===== config.mk =====
export PLATFORM = ihp-sg13g2
export DESIGN_NAME = hash_input_framer
export DESIGN_NICKNAME = d
export VERILOG_FILES = /design/src/rtl/hash160_pkg.sv /design/src/rtl/hash_input_framer.sv
export SDC_FILE = /design/constraint.sdc
export NUM_CORES = 1
export LEC_CHECK = 0
export BUFFER_PORTS_ARGS = -buffer_cell sg13g2_buf_2
export CAP_MARGIN = 10
export CORE_MARGIN = 20
export CORE_UTILIZATION = 29
export DETAILED_ROUTE_END_ITERATION = 16
export GPL_ROUTABILITY_DRIVEN = 0
export GPL_TIMING_DRIVEN = 0
export PLACE_DENSITY_LB_ADDON = 0.25
export SLEW_MARGIN = 20
export SYNTH_ARGS = -nofsm -noshare
export SYNTH_HDL_FRONTEND = slang
export SYNTH_SLANG_ARGS = --single-unit

===== constraint.sdc =====
create_clock -name clk -period 1.82 [get_ports clk]
set_input_delay 0.546 -clock clk [delete_from_list [all_inputs] [get_ports clk]]
set_output_delay 0.546 -clock clk [all_outputs]
set_load 0.02 [all_outputs]

===== src/rtl/hash160_pkg.sv =====
// Shared definitions for the Hash160 input path.
//   START_BYTE  : frame-start marker seen by the byte framer
//   BLOCK_BYTES : payload bytes per SHA-256 message block
//   BLOCK_W     : packed block width in bits
//   CNT_W       : width of the framer byte counter
//   framer_state_t : framer FSM encoding {IDLE, COLLECT, HOLD}
package hash160_pkg;

    localparam logic [7:0] START_BYTE  = 8'hAA;
    localparam int         BLOCK_BYTES = 64;
    localparam int         BLOCK_W     = 8 * BLOCK_BYTES;
    localparam int         CNT_W       = 6;

    typedef enum logic [1:0] {
        IDLE    = 2'd0,
        COLLECT = 2'd1,
        HOLD    = 2'd2
    } framer_state_t;

endpackage


===== src/rtl/hash_input_framer.sv =====
// Byte-serial input framer for the Hash160 datapath.
// Waits in IDLE for START_BYTE, then shifts the next BLOCK_BYTES bytes
// MSB-first into a message block and holds it until the hash core takes it.
//   clk           : rising-edge clock
//   rst_n         : asynchronous active-low reset
//   i_text        : byte input, sampled every edge
//   o_block       : packed block, first payload byte in the top byte
//   o_block_valid : block complete and stable (HOLD)
//   i_block_ready : downstream accept; transfer on valid && ready
//   o_busy        : frame in progress or waiting for transfer
module hash_input_framer #(
    parameter logic [7:0] START_BYTE  = 8'hAA,
    parameter int         BLOCK_BYTES = 64
) (
    input  logic                       clk,
    input  logic                       rst_n,
    input  logic [7:0]                 i_text,
    output logic [8*BLOCK_BYTES-1:0]   o_block,
    output logic                       o_block_valid,
    input  logic                       i_block_ready,
    output logic                       o_busy
);

    import hash160_pkg::*;

    localparam int BLK_W    = 8 * BLOCK_BYTES;
    localparam int CNT_BITS = (BLOCK_BYTES > 1) ? $clog2(BLOCK_BYTES) : 1;

    framer_state_t         state_q;
    framer_state_t         state_d;
    logic [CNT_BITS-1:0]   cnt_q;
    logic                  last_byte;

    assign last_byte = (cnt_q == CNT_BITS'(BLOCK_BYTES - 1));

    always_ff @(posedge clk or negedge rst_n) begin
        if (!rst_n) begin
            state_q <= IDLE;
        end else begin
            state_q <= state_d;
        end
    end

    // Start bytes are only meaningful in IDLE; in COLLECT they are payload
    // and in HOLD every input byte is dropped.
    always_comb begin
        state_d       = state_q;
        o_block_valid = 1'b0;
        o_busy        = 1'b0;
        unique case (state_q)
            IDLE: begin
                if (i_text == START_BYTE) begin
                    state_d = COLLECT;
                end
            end
            COLLECT: begin
                o_busy = 1'b1;
                if (last_byte) begin
                    state_d = HOLD;
                end
            end
            HOLD: begin
                o_busy        = 1'b1;
                o_block_valid = 1'b1;
                if (i_block_ready) begin
                    state_d = IDLE;
                end
            end
            default: begin
                state_d = IDLE;
            end
        endcase
    end

    // Counter wraps to zero on the last byte, so it is already clear for
    // the next frame; it is also cleared on start for robustness.
    always_ff @(posedge clk or negedge rst_n) begin
        if (!rst_n) begin
            cnt_q <= '0;
        end else if (state_q == IDLE) begin
            if (i_text == START_BYTE) begin
                cnt_q <= '0;
            end
        end else if (state_q == COLLECT) begin
            cnt_q <= cnt_q + 1'b1;
        end
    end

    // Block only moves in COLLECT: frozen while valid, kept after transfer.
    always_ff @(posedge clk or negedge rst_n) begin
        if (!rst_n) begin
            o_block <= '0;
        end else if (state_q == COLLECT) begin
            o_block <= {o_block[BLK_W-9:0], i_text};
        end
    end

endmodule


===== ihp-sg13g2_excerpts/config.mk =====
# From ihp-sg13g2/config.mk (excerpt)
# The design's config.mk overrides what is set with ?=.
export DONT_USE_CELLS += \
sg13g2_lgcp_1 \
sg13g2_sighold \
sg13g2_slgcp_1 \
sg13g2_dfrbp_2
export MIN_ROUTING_LAYER    ?= Metal2
export MAX_ROUTING_LAYER    ?= Metal5

===== ihp-sg13g2_excerpts/tech.lef =====
# From ihp-sg13g2/lef/sg13g2_tech.lef (excerpt)
LAYER Metal1
  TYPE ROUTING ;
  DIRECTION HORIZONTAL ;
  PITCH 0.42 ;
  WIDTH 0.16 ;
END Metal1
LAYER Metal2
  TYPE ROUTING ;
  DIRECTION VERTICAL ;
  PITCH 0.48 ;
  WIDTH 0.20 ;
END Metal2
LAYER Metal3
  TYPE ROUTING ;
  DIRECTION HORIZONTAL ;
  PITCH 0.42 ;
  WIDTH 0.20 ;
END Metal3
LAYER Metal4
  TYPE ROUTING ;
  DIRECTION VERTICAL ;
  PITCH 0.48 ;
  WIDTH 0.20 ;
END Metal4
LAYER Metal5
  TYPE ROUTING ;
  DIRECTION HORIZONTAL ;
  PITCH 0.42 ;
  WIDTH 0.20 ;
END Metal5
# From ihp-sg13g2/lef/sg13g2_stdcell.lef (excerpt)
SITE CoreSite
  CLASS CORE ;
  SIZE 0.48 BY 3.78 ;
END CoreSite

===== ihp-sg13g2_excerpts/setRC.tcl =====
# From ihp-sg13g2/setRC.tcl (excerpt)
# Resistance in kohm and capacitance in pF, per um of wire. Final timing uses extracted values instead.
set_layer_rc -layer Metal2 -resistance 2.53519E-03 -capacitance 1.69121E-04
set_layer_rc -layer Metal3 -resistance 1.54329E-03 -capacitance 1.82832E-04
set_layer_rc -layer Metal4 -resistance 6.31424E-04 -capacitance 1.66454E-04
set_layer_rc -layer Metal5 -resistance 6.84051E-04 -capacitance 8.57431E-05
set_wire_rc -signal -resistance 2.07259E-03 -capacitance 1.73072E-04
set_wire_rc -clock -resistance 2.48603E-03 -capacitance 1.44812E-04

===== ihp-sg13g2_excerpts/cells.lib =====
/* Excerpt of the cell library that the flow read, with its values unchanged. Cells: for some kinds
   of gate, the type with the most total area after synthesis of the first run. Some cells of the
   worst setup path after synthesis of the first run are included. Some of that path's arcs have
   their delay table, with only the index points near the path's slews and loads. The other tables
   are samples, cut to their first index points. Everything else is left out. */
/* ihp-sg13g2/lib/sg13g2_stdcell_typ_1p20V_25C.lib */
library (sg13g2_stdcell_typ_1p20V_25C) {
  delay_model : table_lookup;
  capacitive_load_unit (1,pf);
  leakage_power_unit : "1pW";
  time_unit : "1ns";
  voltage_unit : "1V";
  input_threshold_pct_fall : 50;
  input_threshold_pct_rise : 50;
  nom_temperature : 25;
  nom_voltage : 1.2;
  output_threshold_pct_fall : 50;
  output_threshold_pct_rise : 50;
  slew_lower_threshold_pct_fall : 20;
  slew_lower_threshold_pct_rise : 20;
  slew_upper_threshold_pct_fall : 80;
  slew_upper_threshold_pct_rise : 80;
  operating_conditions (sg13g2_stdcell_typ_1p20V_25C) {
    process : 1;
    temperature : 25;
    voltage : 1.2;
  }
  lu_table_template (TIMING_DELAY_7x7ds1) {
    variable_1 : input_net_transition;
    variable_2 : total_output_net_capacitance;
  }
  power_lut_template (passive_POWER_7x1ds1) {
    variable_1 : input_transition_time;
  }
  cell (sg13g2_buf_4) {
    area : 14.5152;
    pin (X) {
      direction : "output";
      function : "A";
      timing () {
        related_pin : "A";
        timing_sense : positive_unate;
        timing_type : combinational;
        cell_rise (TIMING_DELAY_7x7ds1) {
          index_1 ("0.0186, 0.0966");
          index_2 ("0.001, 0.0936");
          values ( \
            "0.0708627, 0.146472", \
            "0.112562, 0.189354" \
          );
        }
      }
    }
    pin (A) {
      direction : "input";
      capacitance : 0.00370215;
    }
  }
  cell (sg13g2_buf_8) {
    area : 23.5872;
    cell_leakage_power : 692.69;
    pin (X) {
      direction : "output";
      function : "A";
      timing () {
        related_pin : "A";
        timing_sense : positive_unate;
        timing_type : combinational;
        cell_rise (TIMING_DELAY_7x7ds1) {
          index_1 ("0.0186, 0.0966");
          index_2 ("0.001, 0.1872");
          values ( \
            "0.0558704, 0.128711", \
            "0.0936785, 0.167695" \
          );
        }
      }
    }
    pin (A) {
      direction : "input";
      capacitance : 0.00856578;
    }
  }
  cell (sg13g2_dfrbpq_1) {
    area : 48.9888;
    cell_leakage_power : 510.516;
    pin (Q) {
      direction : "output";
      function : "IQ";
      timing () {
        related_pin : "CLK";
        timing_sense : non_unate;
        timing_type : rising_edge;
        cell_rise (TIMING_DELAY_7x7ds1) {
          index_1 ("0.0186, 0.0966, 0.174");
          index_2 ("0.001, 0.0234");
          values ( \
            "0.156312, 0.221556", \
            "0.193883, 0.259702", \
            "0.219552, 0.28525" \
          );
        }
      }
    }
    pin (CLK) {
      direction : "input";
      capacitance : 0.00276968;
      internal_power () {
        rise_power (passive_POWER_7x1ds1) {
          index_1 ("0.0186, 0.0966");
          values ( \
            "0.0110468, 0.0106605" \
          );
        }
      }
    }
    pin (D) {
      direction : "input";
      capacitance : 0.00141962;
    }
    pin (RESET_B) {
      direction : "input";
      capacitance : 0.00508666;
    }
    ff (IQ,IQN) {
      clear : "RESET_B'";
      clocked_on : "CLK";
      next_state : "D";
    }
  }
  cell (sg13g2_mux2_1) {
    area : 18.144;
    cell_leakage_power : 246.339;
    pin (X) {
      direction : "output";
      function : "(!S*A0)+(S*A1)";
    }
    pin (A0) {
      direction : "input";
      capacitance : 0.00278055;
    }
    pin (A1) {
      direction : "input";
      capacitance : 0.00288461;
    }
    pin (S) {
      direction : "input";
      capacitance : 0.00505031;
    }
  }
  cell (sg13g2_nand2_1) {
    area : 7.2576;
    pin (Y) {
      direction : "output";
      function : "!(A*B)";
      timing () {
        related_pin : "B";
        timing_sense : negative_unate;
        timing_type : combinational;
        cell_fall (TIMING_DELAY_7x7ds1) {
          index_1 ("0.0186, 0.0966");
          index_2 ("0.001, 0.0234");
          values ( \
            "0.0350609, 0.128175", \
            "0.0596944, 0.16506" \
          );
        }
      }
    }
    pin (A) {
      direction : "input";
      capacitance : 0.00288593;
    }
    pin (B) {
      direction : "input";
      capacitance : 0.00297812;
    }
  }
  cell (sg13g2_nand2b_1) {
    area : 9.072;
    pin (Y) {
      direction : "output";
      function : "!(!A_N*B)";
      timing () {
        related_pin : "A_N";
        timing_sense : positive_unate;
        timing_type : combinational;
        cell_rise (TIMING_DELAY_7x7ds1) {
          index_1 ("0.0186, 0.0966, 0.174");
          index_2 ("0.001, 0.0234, 0.039");
          values ( \
            "0.0520899, 0.117563, 0.161084", \
            "0.0854411, 0.151485, 0.195193", \
            "0.106475, 0.173123, 0.216762" \
          );
        }
      }
    }
    pin (A_N) {
      direction : "input";
      capacitance : 0.00224218;
    }
    pin (B) {
      direction : "input";
      capacitance : 0.00302537;
    }
  }
  cell (sg13g2_o21ai_1) {
    area : 9.072;
    cell_leakage_power : 126.64;
    pin (Y) {
      direction : "output";
      function : "!((A1+A2)*B1)";
    }
    pin (A1) {
      direction : "input";
      capacitance : 0.00337155;
    }
    pin (A2) {
      direction : "input";
      capacitance : 0.0033406;
    }
    pin (B1) {
      direction : "input";
      capacitance : 0.00320963;
    }
  }
}

* Cells and area after synthesis of the first run, for the excerpt's cell types
** Instances and area
- dfrbpq_1 :: count 520, area of all instances 25474.2 um^2
- mux2_1 :: count 512, area of all instances 9289.7 um^2
- buf_8 :: count 49, area of all instances 1155.8 um^2
- o21ai_1 :: count 10, area of all instances 90.7 um^2
- buf_4 :: count 4, area of all instances 58.1 um^2
- nand2_1 :: count 3, area of all instances 21.8 um^2
- nand2b_1 :: count 1, area of all instances 9.1 um^2
- types not in the excerpt (11) :: count 38, area of all instances 337.5 um^2
- total :: count 1137, area of all instances 36436.8 um^2

* Cell delays on the worst setup path before layout of the first run
OpenSTA, ideal clock, no wires.
** Launch
- Path type :: reg2out
- Clock arrival at the launching flip-flop :: 0.0000 ns
** Arc by arc
- dfrbpq_1 :: timing arc CLK->Q, edge in and out rise->rise, input transition 0.0000 ns, fanout 2, load capacitance 0.0096 pF, cell delay 0.1724 ns
- buf_4 :: timing arc A->X, edge in and out rise->rise, input transition 0.0502 ns, fanout 10, load capacitance 0.0335 pF, cell delay 0.1144 ns
- nand2b_1 :: timing arc A_N->Y, edge in and out rise->rise, input transition 0.0510 ns, fanout 1, load capacitance 0.0087 pF, cell delay 0.0885 ns
- buf_8 :: timing arc A->X, edge in and out rise->rise, input transition 0.0597 ns, fanout 10, load capacitance 0.0476 pF, cell delay 0.0942 ns
- buf_4 :: timing arc A->X, edge in and out rise->rise, input transition 0.0385 ns, fanout 10, load capacitance 0.0490 pF, cell delay 0.1208 ns
- nand2_1 :: timing arc B->Y, edge in and out rise->fall, input transition 0.0651 ns, fanout 1, load capacitance 0.0200 pF, cell delay 0.1349 ns
** At the end point
- Arrival :: 0.7253 ns
- Data required time :: 1.2740 ns
- Slack :: 0.5487 ns

==> results.md, run 1 <==
* Switching part of the total at ~18%
* Synthesized area at 36,400 um^2
* Syn. warnings at 1
* Required @ worst endpoint at roughly 1300 ps
* Clock power frac at 35.7%
* Worst hold path depth at 1
* RSZ-0062 raised after global routing: false
* DR vias/cell at about 6.1
* Internal Power at ~26 mW
* Hold Crit Start: o_block[507]
* R2r startpoint: state_q[0]
* Critical Path Fanout Max at 8
* Max Cap Viol at 0
* Number of global-route vias before repair at ~13,000
* DP Cell Count at ~1,800
* Share of the synthesized area in the top cell type at between 60% and 70%
* Core Box Area at approximately 120,000 um^2
* Total Wirelength at just over 90,000 um
* Worst EP arrival at 1180 ps
* Hold WC Path Type: flop to flop
* WS Path Type: flop to primary output
* Final hold violations at 0
* PortBufs at 524
* Clk slew on worst S/H paths at about 20 ps
* DPL Wire Length at approximately 74,000 um
* Post-synthesis compound-gate area fraction at less than 1%
* # DRC at 0
* Setup slack, reg-to-reg at between 150 and 200 ps
* Hold-fix buffer count after cts at 0
* Share of layout cells above drive strength 1 at a little under two fifths
* Min Tclk post-route at about 1700 ps
* Final nets at ~1,900
* Max-fanout violation count at 1
* Post-Layout Cell Count at between 1,500 and 2,000
* Fillers at between 7,000 and 8,000
* Chip Height at 394 um
* Post-synthesis sequential area ratio at a little over two thirds
* Placed cell area at about 42,000 um^2
* DRT antenna net count at 0
* # Taps at 0
* Failing checks: max-fanout violations
* Mux contribution to synthesized area at approximately a quarter
* Synth unique cells at 18
* Largest family of logic cells by synthesized area: multiplexers
* Die Span X at about 400 um
* Pre-CTS setup slack at -650 ps
* Ant diodes at 0
* Yosys top cell by area: dfrbpq_1
* Simple-Gate Fraction of Synth Area at less than 1%
* Clk_skew at between 4 and 5 ps
* Largest cells by area after synthesis: dfrbpq_1 70%, mux2_1 25%, buf_8 3.2%
* Avg WL per Cell at between 40 and 50 um
* Peak supply drop at around 0.013 V
* Tot GR Track Use at between 7 and 8%
* Fin. max-slew vios at 0
* Fin crit share at between 90% and 100%
* Post-Syn Area per Cell at about 32 um^2
* Syn_nets at between 1,000 and 1,500
* Htree depth at 4
* # setup viols final at 0
* Clock buffer count from CTS at approximately 80
* Worst skew pair latency at roughly 330 ps
* First-pass GRT wire length at between 100,000 and 150,000 um
* DIE AREA at 156,000 um^2
* Crit start category: flop
* XOR/XNOR Fraction of Synth Area at 0%
* CTS Sinks at 520
* Setup ws final at ~94 ps
* Pre-Repair DR Iteration Count at 4
* Largest net degree at the start of global routing at 17
* DRT iter0 DRCs at ~400
* Least-Margin Pin Slew at 490 ps
* Gate power share at a little under an eighth
* Worst Hold Endpoint: o_block[507]
* IO Count at 525
* Root Buffer Master: buf_16
* R2r endpoint: o_block[461]
* Post-layout instance area at approximately 47,000 um^2
* #FFs+latches synth at 520
* CP endpoint kind: primary output
* Power Density at 681 nW/um^2
* Initial Util at around 29%
* Global route overflow at 0
* Initial antenna violation count at 0
* Synth Instances at around 1,100
* Fmax at 579 MHz
* Reg2Reg Depth at 9
* Most frequent cells in the layout: 555 x buf_2, 519 x dfrbpq_1, 512 x mux2_1
* Bufs on Longest Clock Path at 3
* Rows at slightly above 90
* Psw at roughly 5.8 mW
* Area delta synth->final at 28.7%
* Leading cell type in the layout, fill and taps excluded: buf_2
* Rel. slew slack at ~80%
* Final Power at roughly 32 mW
* Seq pwr share at about 53%
* Via Count at roughly 12,000
* Leak Pwr at about 5300 nW
* Status: finished with violations
* TritonCTS clock tree: done
worst max-delay path, stage by stage (launching register included):
cell and delay (ps):
dfrbpq_2 190, buf_8 80, buf_8 80, nand2b_1 100
buf_8 100, buf_16 80, buf_16 80, nand2_2 50
buf_8 90
how the worst max path moves through the flow:
| stage | start | to | slack (ps) | cells past startpoint |
|---|---|---|---|---|
| 4_1_cts | state_q[1] | o_busy | 5 | 8 |
| 3_5_place_dp | rst_n | o_block[247] | -650 | 7 |
| 6_report | state_q[1] | o_busy | 90 | 8 |
| 5_1_grt | state_q[1] | o_busy | 6 | 8 |
| 3_3_place_gp | rst_n | o_block[366] | -5500 | 1 |
| 2_1_floorplan | state_q[1] | o_busy | 550 | 5 |
layer usage:
layer / vias up / track usage [%] / wire length, um
Metal5: - / 0 / 0
Metal4: 0 / 0 / 379
Metal3: 65 / 14.1 / 48100
Metal2: 5547 / 16.0 / 43200
Metal1: 6049 / - / -
power groups by stage:
stage               clock [mW]  sequential [mW]  combinational [mW]
floorplan                    0             17.2                1.99
global placement             0             17.3                3.44
detailed placement           0             17.0                3.66
CTS                       11.5             16.9                3.68
global route              12.0             17.0                3.87
finish                    11.4             16.9                3.64
cell usage after synthesis:
cell	count
buf_8	49
a21oi_1	7
inv_4	1
nand2_1	3
mux2_1	512
nand2b_1	1
nor4_1	1
inv_1	5
nor2_1	4
o21ai_1	10
buf_2	7
and2_1	2
nor2_2	2
nand3_1	3
and4_1	2
dfrbpq_1	520
buf_4	4
nor3_1	4
area by class of cell:
| class | instances | area, um^2 | area share (%) |
|---|---|---|---|
| inverter | 6 | 38.1 | 0.0813 |
| multi-input combinational | 551 | 9650 | 20.6 |
| buffer | 60 | 1320 | 2.81 |
| sequential | 520 | 25500 | 54.3 |
| timing repair buffer | 679 | 6010 | 12.8 |
| clock buffer | 97 | 4400 | 9.38 |
stage by stage:
stage	utilization, %	setup TNS (ps)	hold WS [ps]
detailed placement	34.0	-103460	310
global placement	33.1	-2651390	309
CTS	37.6	0	310
finish	37.7	0	318
floorplan	-	0	290
global route	37.7	0	324
registers in the layout, indices dropped and copies added (netlist names):
name and flops:
cnt_q 6, o_block 512, state_q 2
kinds of logic after synthesis:
logic type / after synthesis
AO/OA/AOI/OAI: 17
buffers and inverters: 66
flip-flops: 520
multiplexers: 512
AND/OR/NAND/NOR: 22
what timing repair did:
action	4_1_cts	5_1_grt
resized for setup	31	11
setup buffers	0	2
setup endpoints to repair	208	153
hold endpoints to repair	0	0
No activity file was read; power rests on OpenSTA's default activity.
==> inputs of run 2 (changes only) <==
- CORE_UTILIZATION: 29 -> 45
- CTS_BUF_LIST: unset -> sg13g2_buf_8
==> run 2 against run 1 <==
The flow still finishes with violations (max-fanout violations). Sequential share of layout area grew 2.6 points. Hold slack improved by 0.91 ps. Via count rose by 1.0%. Global-route usage up 1.9 points. Clock skew rose by 8.0 ps. Sequential power about the same. Core utilization increased by 19 points. Cell count increased by 0.21%. Clock power is 40% lower. Combinational power shrank 5%.
==> results.md, run 2 (same netlist as run 1, synthesis figures left out) <==
* Final Power at 27.1 mW (was 31.9 mW)
* Power Density at 605 nW/um^2 (was 681 nW/um^2)
* Share of layout cells above drive strength 1 at 37.6% (was 37.4%)
* Initial antenna violation count at 1 (was 0)
* # DRC at 0 (unchanged)
* Leak Pwr at 2540 nW (was 5250 nW)
* First-pass GRT wire length at 113,000 um (was 127,000 um)
* Rel. slew slack at 84.4% (was 80.5%)
* IO Count at 525 (unchanged)
* Clock buffer count from CTS at 83 (was 82)
* Max Cap Viol at 0 (unchanged)
* DPL Wire Length at 62,900 um (was 74,000 um)
* Setup TNS at 0 ps (unchanged)
* Required @ worst endpoint at 1980 ps (was 1270 ps)
* Chip Height at 325 um (was 394 um)
* Largest delay contributor family on the critical path: buffers and inverters (unchanged)
* DP Cell Count at 1,809 (was 1,815)
* DRT iter0 DRCs at 439 (was 408)
* DR vias/cell at 6.15 (was 6.10)
* Final hold violations at 0 (unchanged)
* Die Span X at 325 um (was 394 um)
* Core Box Area at 79,500 um^2 (was 125,000 um^2)
* Initial Util at 45.8% (was 29.3%)
* Crit path cell chain: buf_2 > buf_1 > buf_1 > buf_1 > buf_1 > buf_1 (was buf_8 > buf_8 > nand2b_1 > buf_8 > buf_16 > buf_16 > nand2_2 > buf_8)
* Htree depth at 4 (unchanged)
* DIE AREA at 105,000 um^2 (was 156,000 um^2)
* Biggest regs: o_block (512), cnt_q (6), state_q (2) (unchanged)
* Worst skew pair latency at 360 ps (was 330 ps)
* Bufs on Longest Clock Path at 3 (unchanged)
* Pre-CTS setup slack at -344 ps (was -650 ps)
* Fmax at 573 MHz (was 579 MHz)
* Total Wirelength at 78,100 um (was 91,600 um)
* Least-Margin Pin Slew at 390 ps (was 490 ps)
* Number of flip-flops in the largest register at 512 (unchanged)
* Pre-Repair DR Iteration Count at 4 (unchanged)
* Failing checks: max-fanout violations (unchanged)
* Leading cell type in the layout, fill and taps excluded: buf_2 (unchanged)
* # Taps at 0 (unchanged)
* Top cell by count, worst path: buf_1 (was buf_8)
* DRT antenna net count at 0 (unchanged)
* Status: finished with violations (unchanged)
* Area delta synth->final at 22.9% (was 28.7%)
* Post-layout util at 56.3% (was 37.7%)
* Hold WC Path Type: flop to flop (unchanged)
* Largest register by flop count: o_block (unchanged)
* Root Buffer Master: buf_8 (was buf_16)
* RSZ-0062 raised after global routing: false (unchanged)
* Critical Path Fanout Max at 8 (unchanged)
* # setup viols final at 0 (unchanged)
* Critical path's slowest cell: buf_1 (was dfrbpq_2)
* WS Path Type: input pin to async pin (was flop to primary output)
* Fin crit share at 95.9% (was 94.8%)
* Crit path buffers/inverters at 6 (unchanged)
* Peak supply drop at 0.00895 V (was 0.0126 V)
* Post-Layout Cell Count at 1,917 (was 1,913)
* Largest net degree at the start of global routing at 17 (unchanged)
* Fillers at 3,877 (was 7,375)
* Number of global-route vias before repair at 13,200 (was 13,500)
* Min Tclk post-route at 1750 ps (was 1730 ps)
* Post-layout instance area at 44,800 um^2 (was 46,900 um^2)
* Placed cell area at 42,300 um^2 (about the same)
* Tot GR Track Use at 9.45% (was 7.51%)
* Global route overflow at 0 (unchanged)
* Avg WL per Cell at 40.7 um (was 47.9 um)
* Rows at 74 (was 93)
* CP max stage delay at 310 ps (was 190 ps)
* Via Count at 11,800 (was 11,700)
* Setup ws final at 74.9 ps (was 94.2 ps)
* Hold-fix buffer count after cts at 0 (unchanged)
* CTS Sinks at 520 (unchanged)
* Most frequent cells in the layout: 563 x buf_2, 519 x dfrbpq_1, 512 x mux2_1 (was 555 x buf_2, 519 x dfrbpq_1, 512 x mux2_1)
* Max-fanout violation count at 1 (unchanged)
* TritonCTS clock tree: done (unchanged)
* Worst EP arrival at 1910 ps (was 1180 ps)
* Final nets at 1,913 (was 1,911)
* CP endpoint kind: async pin (was primary output)
* PortBufs at 524 (unchanged)
* Clk slew on worst S/H paths at 30 ps (was 20 ps)
* Hold_ws at 319 ps (was 318 ps)
* Setup slack, reg-to-reg at 140 ps (was 190 ps)
* Fin. max-slew vios at 0 (unchanged)
* Crit start category: input pin (was flop)
* Clk_skew at 12.3 ps (was 4.23 ps)
* Ant diodes at 0 (unchanged)
==> run 2: changes by cell type in the layout (fill, tap and decap cells not counted) <==
cell / change
buf_16: -98
buf_8: +97
buf_2: +8
buf_1: -4
buf_4: -2
inv_1: +2
inv_8: +1
nand2_1: +1
nand2_2: -1
==> run 2: layout make-up <==
class                   count  area, um^2  area share [%]
flip-flops and latches    520       25500            56.9
plain buffers              60        1300            2.89
repair buffers            680        6000            13.4
inverters                   6        38.1          0.0851
clock inverters             3        29.0          0.0648
multi-input cells         551        9650            21.5
clock buffers              97        2290            5.11
==> run 2: metal layers <==
layer / wire [um] / GRT usage (%) / up-vias
Metal5: 0 / 0 / -
Metal4: 840 / 0.0603 / 0
Metal3: 35700 / 15.5 / 84
Metal2: 41500 / 22.9 / 5655
Metal1: - / - / 6044
==> run 2: timing repair <==
item | in CTS | in global routing
endpoints found under the setup margin | 233 | 186
setup buffers | 0 | 8
resized for setup | 13 | 29
==> run 2: final timing paths <==
check,start,end,cells past startpoint
setup / recovery,rst_n,o_block[14],6
hold / removal,o_block[508],o_block[508],1
setup reg to reg,state_q[0],o_block[495],9
hold reg to reg,o_block[508],o_block[508],1
max in group clk,state_q[1],o_busy,8
min in group asynchronous,rst_n,o_block[95],3
==> run 2: power by group <==
part	switching (mW)	total (mW)	internal, mW
clock	2.88	6.80	3.92
combinational	1.55	3.47	1.92
sequential	0.380	16.8	16.4
==> inputs of run 3 (changes only) <==
- ABC_AREA: unset -> 1
- CORE_UTILIZATION: 45 -> 54
==> run 3 against run 2 <==
Synthesized cell count rose by 3.8%. Die area fell by 14%. Clock power fell by 0.7%. Critical endpoint is now o_busy. Core utilization rose by 11 points. Sequential power rose by 22%. Fmax rose by 2.7%. Largest power group unchanged. Routed wire length fell by 0.71%. Register-to-register slack barely moved. Design area barely moved. Area after synthesis rose by 0.49%. The run still ends with max-fanout violations unresolved. Critical path depth rose by 2. Non-clock buffer count fell by 3.
==> results.md, run 3 <==
* #FFs+latches synth at 520 (unchanged)
* CTS Sinks at 520 (unchanged)
* Clk_skew at 11.6 ps (was 12.3 ps)
* First-pass GRT wire length at 112,000 um (was 113,000 um)
* Fin. max-slew vios at 0 (unchanged)
* Initial antenna violation count at 0 (was 1)
* WS Path Type: flop to primary output (was input pin to async pin)
* Critical Path Fanout Max at 8 (unchanged)
* Required @ worst endpoint at 1270 ps (was 1980 ps)
* # setup viols final at 0 (unchanged)
* Leading cell type in the layout, fill and taps excluded: buf_2 (unchanged)
* Fmax at 589 MHz (was 573 MHz)
* # DRC at 0 (unchanged)
* Final hold violations at 0 (unchanged)
* Least-Margin Pin Slew at 385 ps (was 390 ps)
* Critical path's slowest cell: dfrbpq_2 (was buf_1)
* Synth unique cells at 15 (was 18)
* Syn_nets at 1,191 (was 1,148)
* Chip Height at 300 um (was 325 um)
* Synth Instances at 1,180 (was 1,137)
* Post-Syn Area per Cell at 31.0 um^2 (was 32.0 um^2)
* Power Density at 765 nW/um^2 (was 605 nW/um^2)
* Die Span X at 300 um (was 325 um)
* Area delta synth->final at 22.4% (was 22.9%)
* TritonCTS clock tree: done (unchanged)
* DIE AREA at 90,200 um^2 (was 105,000 um^2)
* Post-synthesis sequential area ratio at 69.6% (was 69.9%)
* Synthesized area at 36,600 um^2 (was 36,400 um^2)
* Max-fanout violation count at 1 (unchanged)
* Initial Util at 54.8% (was 45.8%)
* Rel. slew slack at 84.6% (was 84.4%)
* Ant diodes at 0 (unchanged)
* RSZ-0062 raised after global routing: false (unchanged)
* Status: finished with violations (unchanged)
* CP endpoint kind: primary output (was async pin)
* Root Buffer Master: buf_8 (unchanged)
* Largest register by flop count: o_block (unchanged)
* Tot GR Track Use at 10.9% (was 9.45%)
* Fin crit share at 93.4% (was 95.9%)
* DRT antenna net count at 0 (unchanged)
* Post-Layout Cell Count at 1,956 (was 1,917)
* Largest cells by area after synthesis: dfrbpq_1 70%, mux2_1 24%, buf_8 3.7% (was dfrbpq_1 70%, mux2_1 25%, buf_8 3.2%)
* Share of layout cells above drive strength 1 at 35.4% (was 37.6%)
* Max Cap Viol at 0 (unchanged)
* Worst EP arrival at 1150 ps (was 1910 ps)
* Top FF cell, synth: dfrbpq_1 (unchanged)
* Peak supply drop at 0.0118 V (was 0.00895 V)
* DR vias/cell at 6.13 (was 6.15)
* Rows at 68 (was 74)
* Crit path cell chain: inv_1 > nor2_2 > buf_8 > buf_8 > buf_4 > inv_1 > nand2b_1 > buf_4 (was buf_2 > buf_1 > buf_1 > buf_1 > buf_1 > buf_1)
* Yosys top cell by area: dfrbpq_1 (unchanged)
* Min Tclk post-route at 1700 ps (was 1750 ps)
* Most common cell in the synthesized netlist: dfrbpq_1 (unchanged)
* # Taps at 0 (unchanged)
* Fillers at 2,829 (was 3,877)
* Final nets at 1,952 (was 1,913)
* Clock buffer count from CTS at 83 (unchanged)
* CP max stage delay at 200 ps (was 310 ps)
* Share of the synthesized area in the top cell type at 69.6% (was 69.9%)
* Number of global-route vias before repair at 13,600 (was 13,200)
* Setup TNS at 0 ps (unchanged)
* PortBufs at 524 (unchanged)
* DPL Wire Length at 62,700 um (was 62,900 um)
* Leak Pwr at 1760 nW (was 2540 nW)
* Global route overflow at 0 (unchanged)
* Most frequent cells in the layout: 530 x buf_2, 519 x dfrbpq_1, 492 x mux2_1 (was 563 x buf_2, 519 x dfrbpq_1, 512 x mux2_1)
* Hold WC Path Type: flop to flop (unchanged)
* Most frequent cells after synthesis: 520 x dfrbpq_1, 492 x mux2_1, 57 x buf_8 (was 520 x dfrbpq_1, 512 x mux2_1, 49 x buf_8)
* Biggest regs: o_block (512), cnt_q (6), state_q (2) (unchanged)
* Clk slew on worst S/H paths at 30 ps (about the same)
* Bufs on Longest Clock Path at 3 (unchanged)
* Via Count at 12,000 (was 11,800)
* Total Wirelength at 77,500 um (was 78,100 um)
* Syn. warnings at 1 (unchanged)
* Crit start category: flop (was input pin)
* Htree depth at 4 (unchanged)
* Avg WL per Cell at 39.6 um (was 40.7 um)
* IO Count at 525 (unchanged)
* Pre-Repair DR Iteration Count at 4 (unchanged)
* Core Box Area at 66,900 um^2 (was 79,500 um^2)
* Largest net degree at the start of global routing at 17 (unchanged)
* DP Cell Count at 1,854 (was 1,809)
* DRT iter0 DRCs at 442 (was 439)
* Number of flip-flops in the largest register at 512 (unchanged)
* Failing checks: max-fanout violations (unchanged)
* Worst skew pair latency at 350 ps (was 360 ps)
run 3: path summary, 6_finish.rpt:
| kind | end | slack, ps | from | cells past startpoint |
|---|---|---|---|---|
| setup / recovery | o_busy | 120 | state_q[0] | 8 |
| hold / removal | o_block[497] | 300 | o_block[489] | 2 |
| setup reg to reg | o_block[484] | 140 | state_q[0] | 9 |
| hold reg to reg | o_block[497] | 300 | o_block[489] | 2 |
| max in group asynchronous | o_block[218] | 190 | rst_n | 6 |
| min in group asynchronous | o_block[140] | 640 | rst_n | 2 |
run 3: per-layer routing:
layer	track usage [%]	wire length, um
Metal4	0.0952	1010
Metal3	18.9	37200
Metal2	25.4	39300
Metal5	0	0
run 3: worst max-delay path: cells and delay by family (launching register included):
| family | cells | cell delay (ps) |
|---|---|---|
| buffers and inverters | 6 | 500 |
| and+or+nand+nor | 2 | 110 |
| DFF | 1 | 200 |
run 3: area by class of cell:
type                       count  area, um^2  area share [%]
sequential                   520       25500            56.9
multi-input combinational    579        9650            21.5
timing repair buffer         676        5880            13.1
clock buffer                  97        2290            5.11
buffer                        61        1380            3.08
inverter                      20         109           0.243
clock inverter                 3        29.0          0.0648
run 3: per-stage QoR:
| step | hold WS [ps] | total power [mW] | cell area (um^2) | util [%] | setup slack (ps) |
|---|---|---|---|---|---|
| 2_1_floorplan | 288 | 24.3 | 36600 | - | 670 |
| 3_3_place_gp | 293 | 27.8 | 41400 | 61.9 | -5080 |
| 3_5_place_dp | 300 | 27.8 | 42500 | 63.5 | -193 |
| 4_1_cts | 307 | 34.4 | 44800 | 67.0 | 50.3 |
| 5_1_grt | 324 | 35.4 | 44800 | 67.0 | 13.8 |
| 6_report | 304 | 34.3 | 44800 | 67.0 | 121 |
run 3: timing repair:
action,4_1_cts,5_1_grt
hold buffers,0,0
setup buffers,2,0
gates resized for setup,3,2
endpoints found under the setup margin,1,38
gates cloned,0,0
pin swaps,0,0
run 3: cell families (layout without fill, tap and decap cells):
group | after synthesis | after routing | synth area share, %
AO/OA/AOI/OAI | 30 | 30 | 0.743
buffers and inverters | 81 | 857 | 4.07
multiplexers | 492 | 492 | 24.4
flip-flops | 520 | 520 | 69.6
AND/OR/NAND/NOR | 57 | 57 | 1.24
run 3: power breakdown:
| group | total, mW | internal [mW] | switching (mW) |
|---|---|---|---|
| registers | 20.5 | 19.1 | 1.43 |
| clock network | 6.75 | 3.92 | 2.82 |
| logic | 7.01 | 3.46 | 3.55 |
| total | 34.3 | 26.5 | 7.80 |
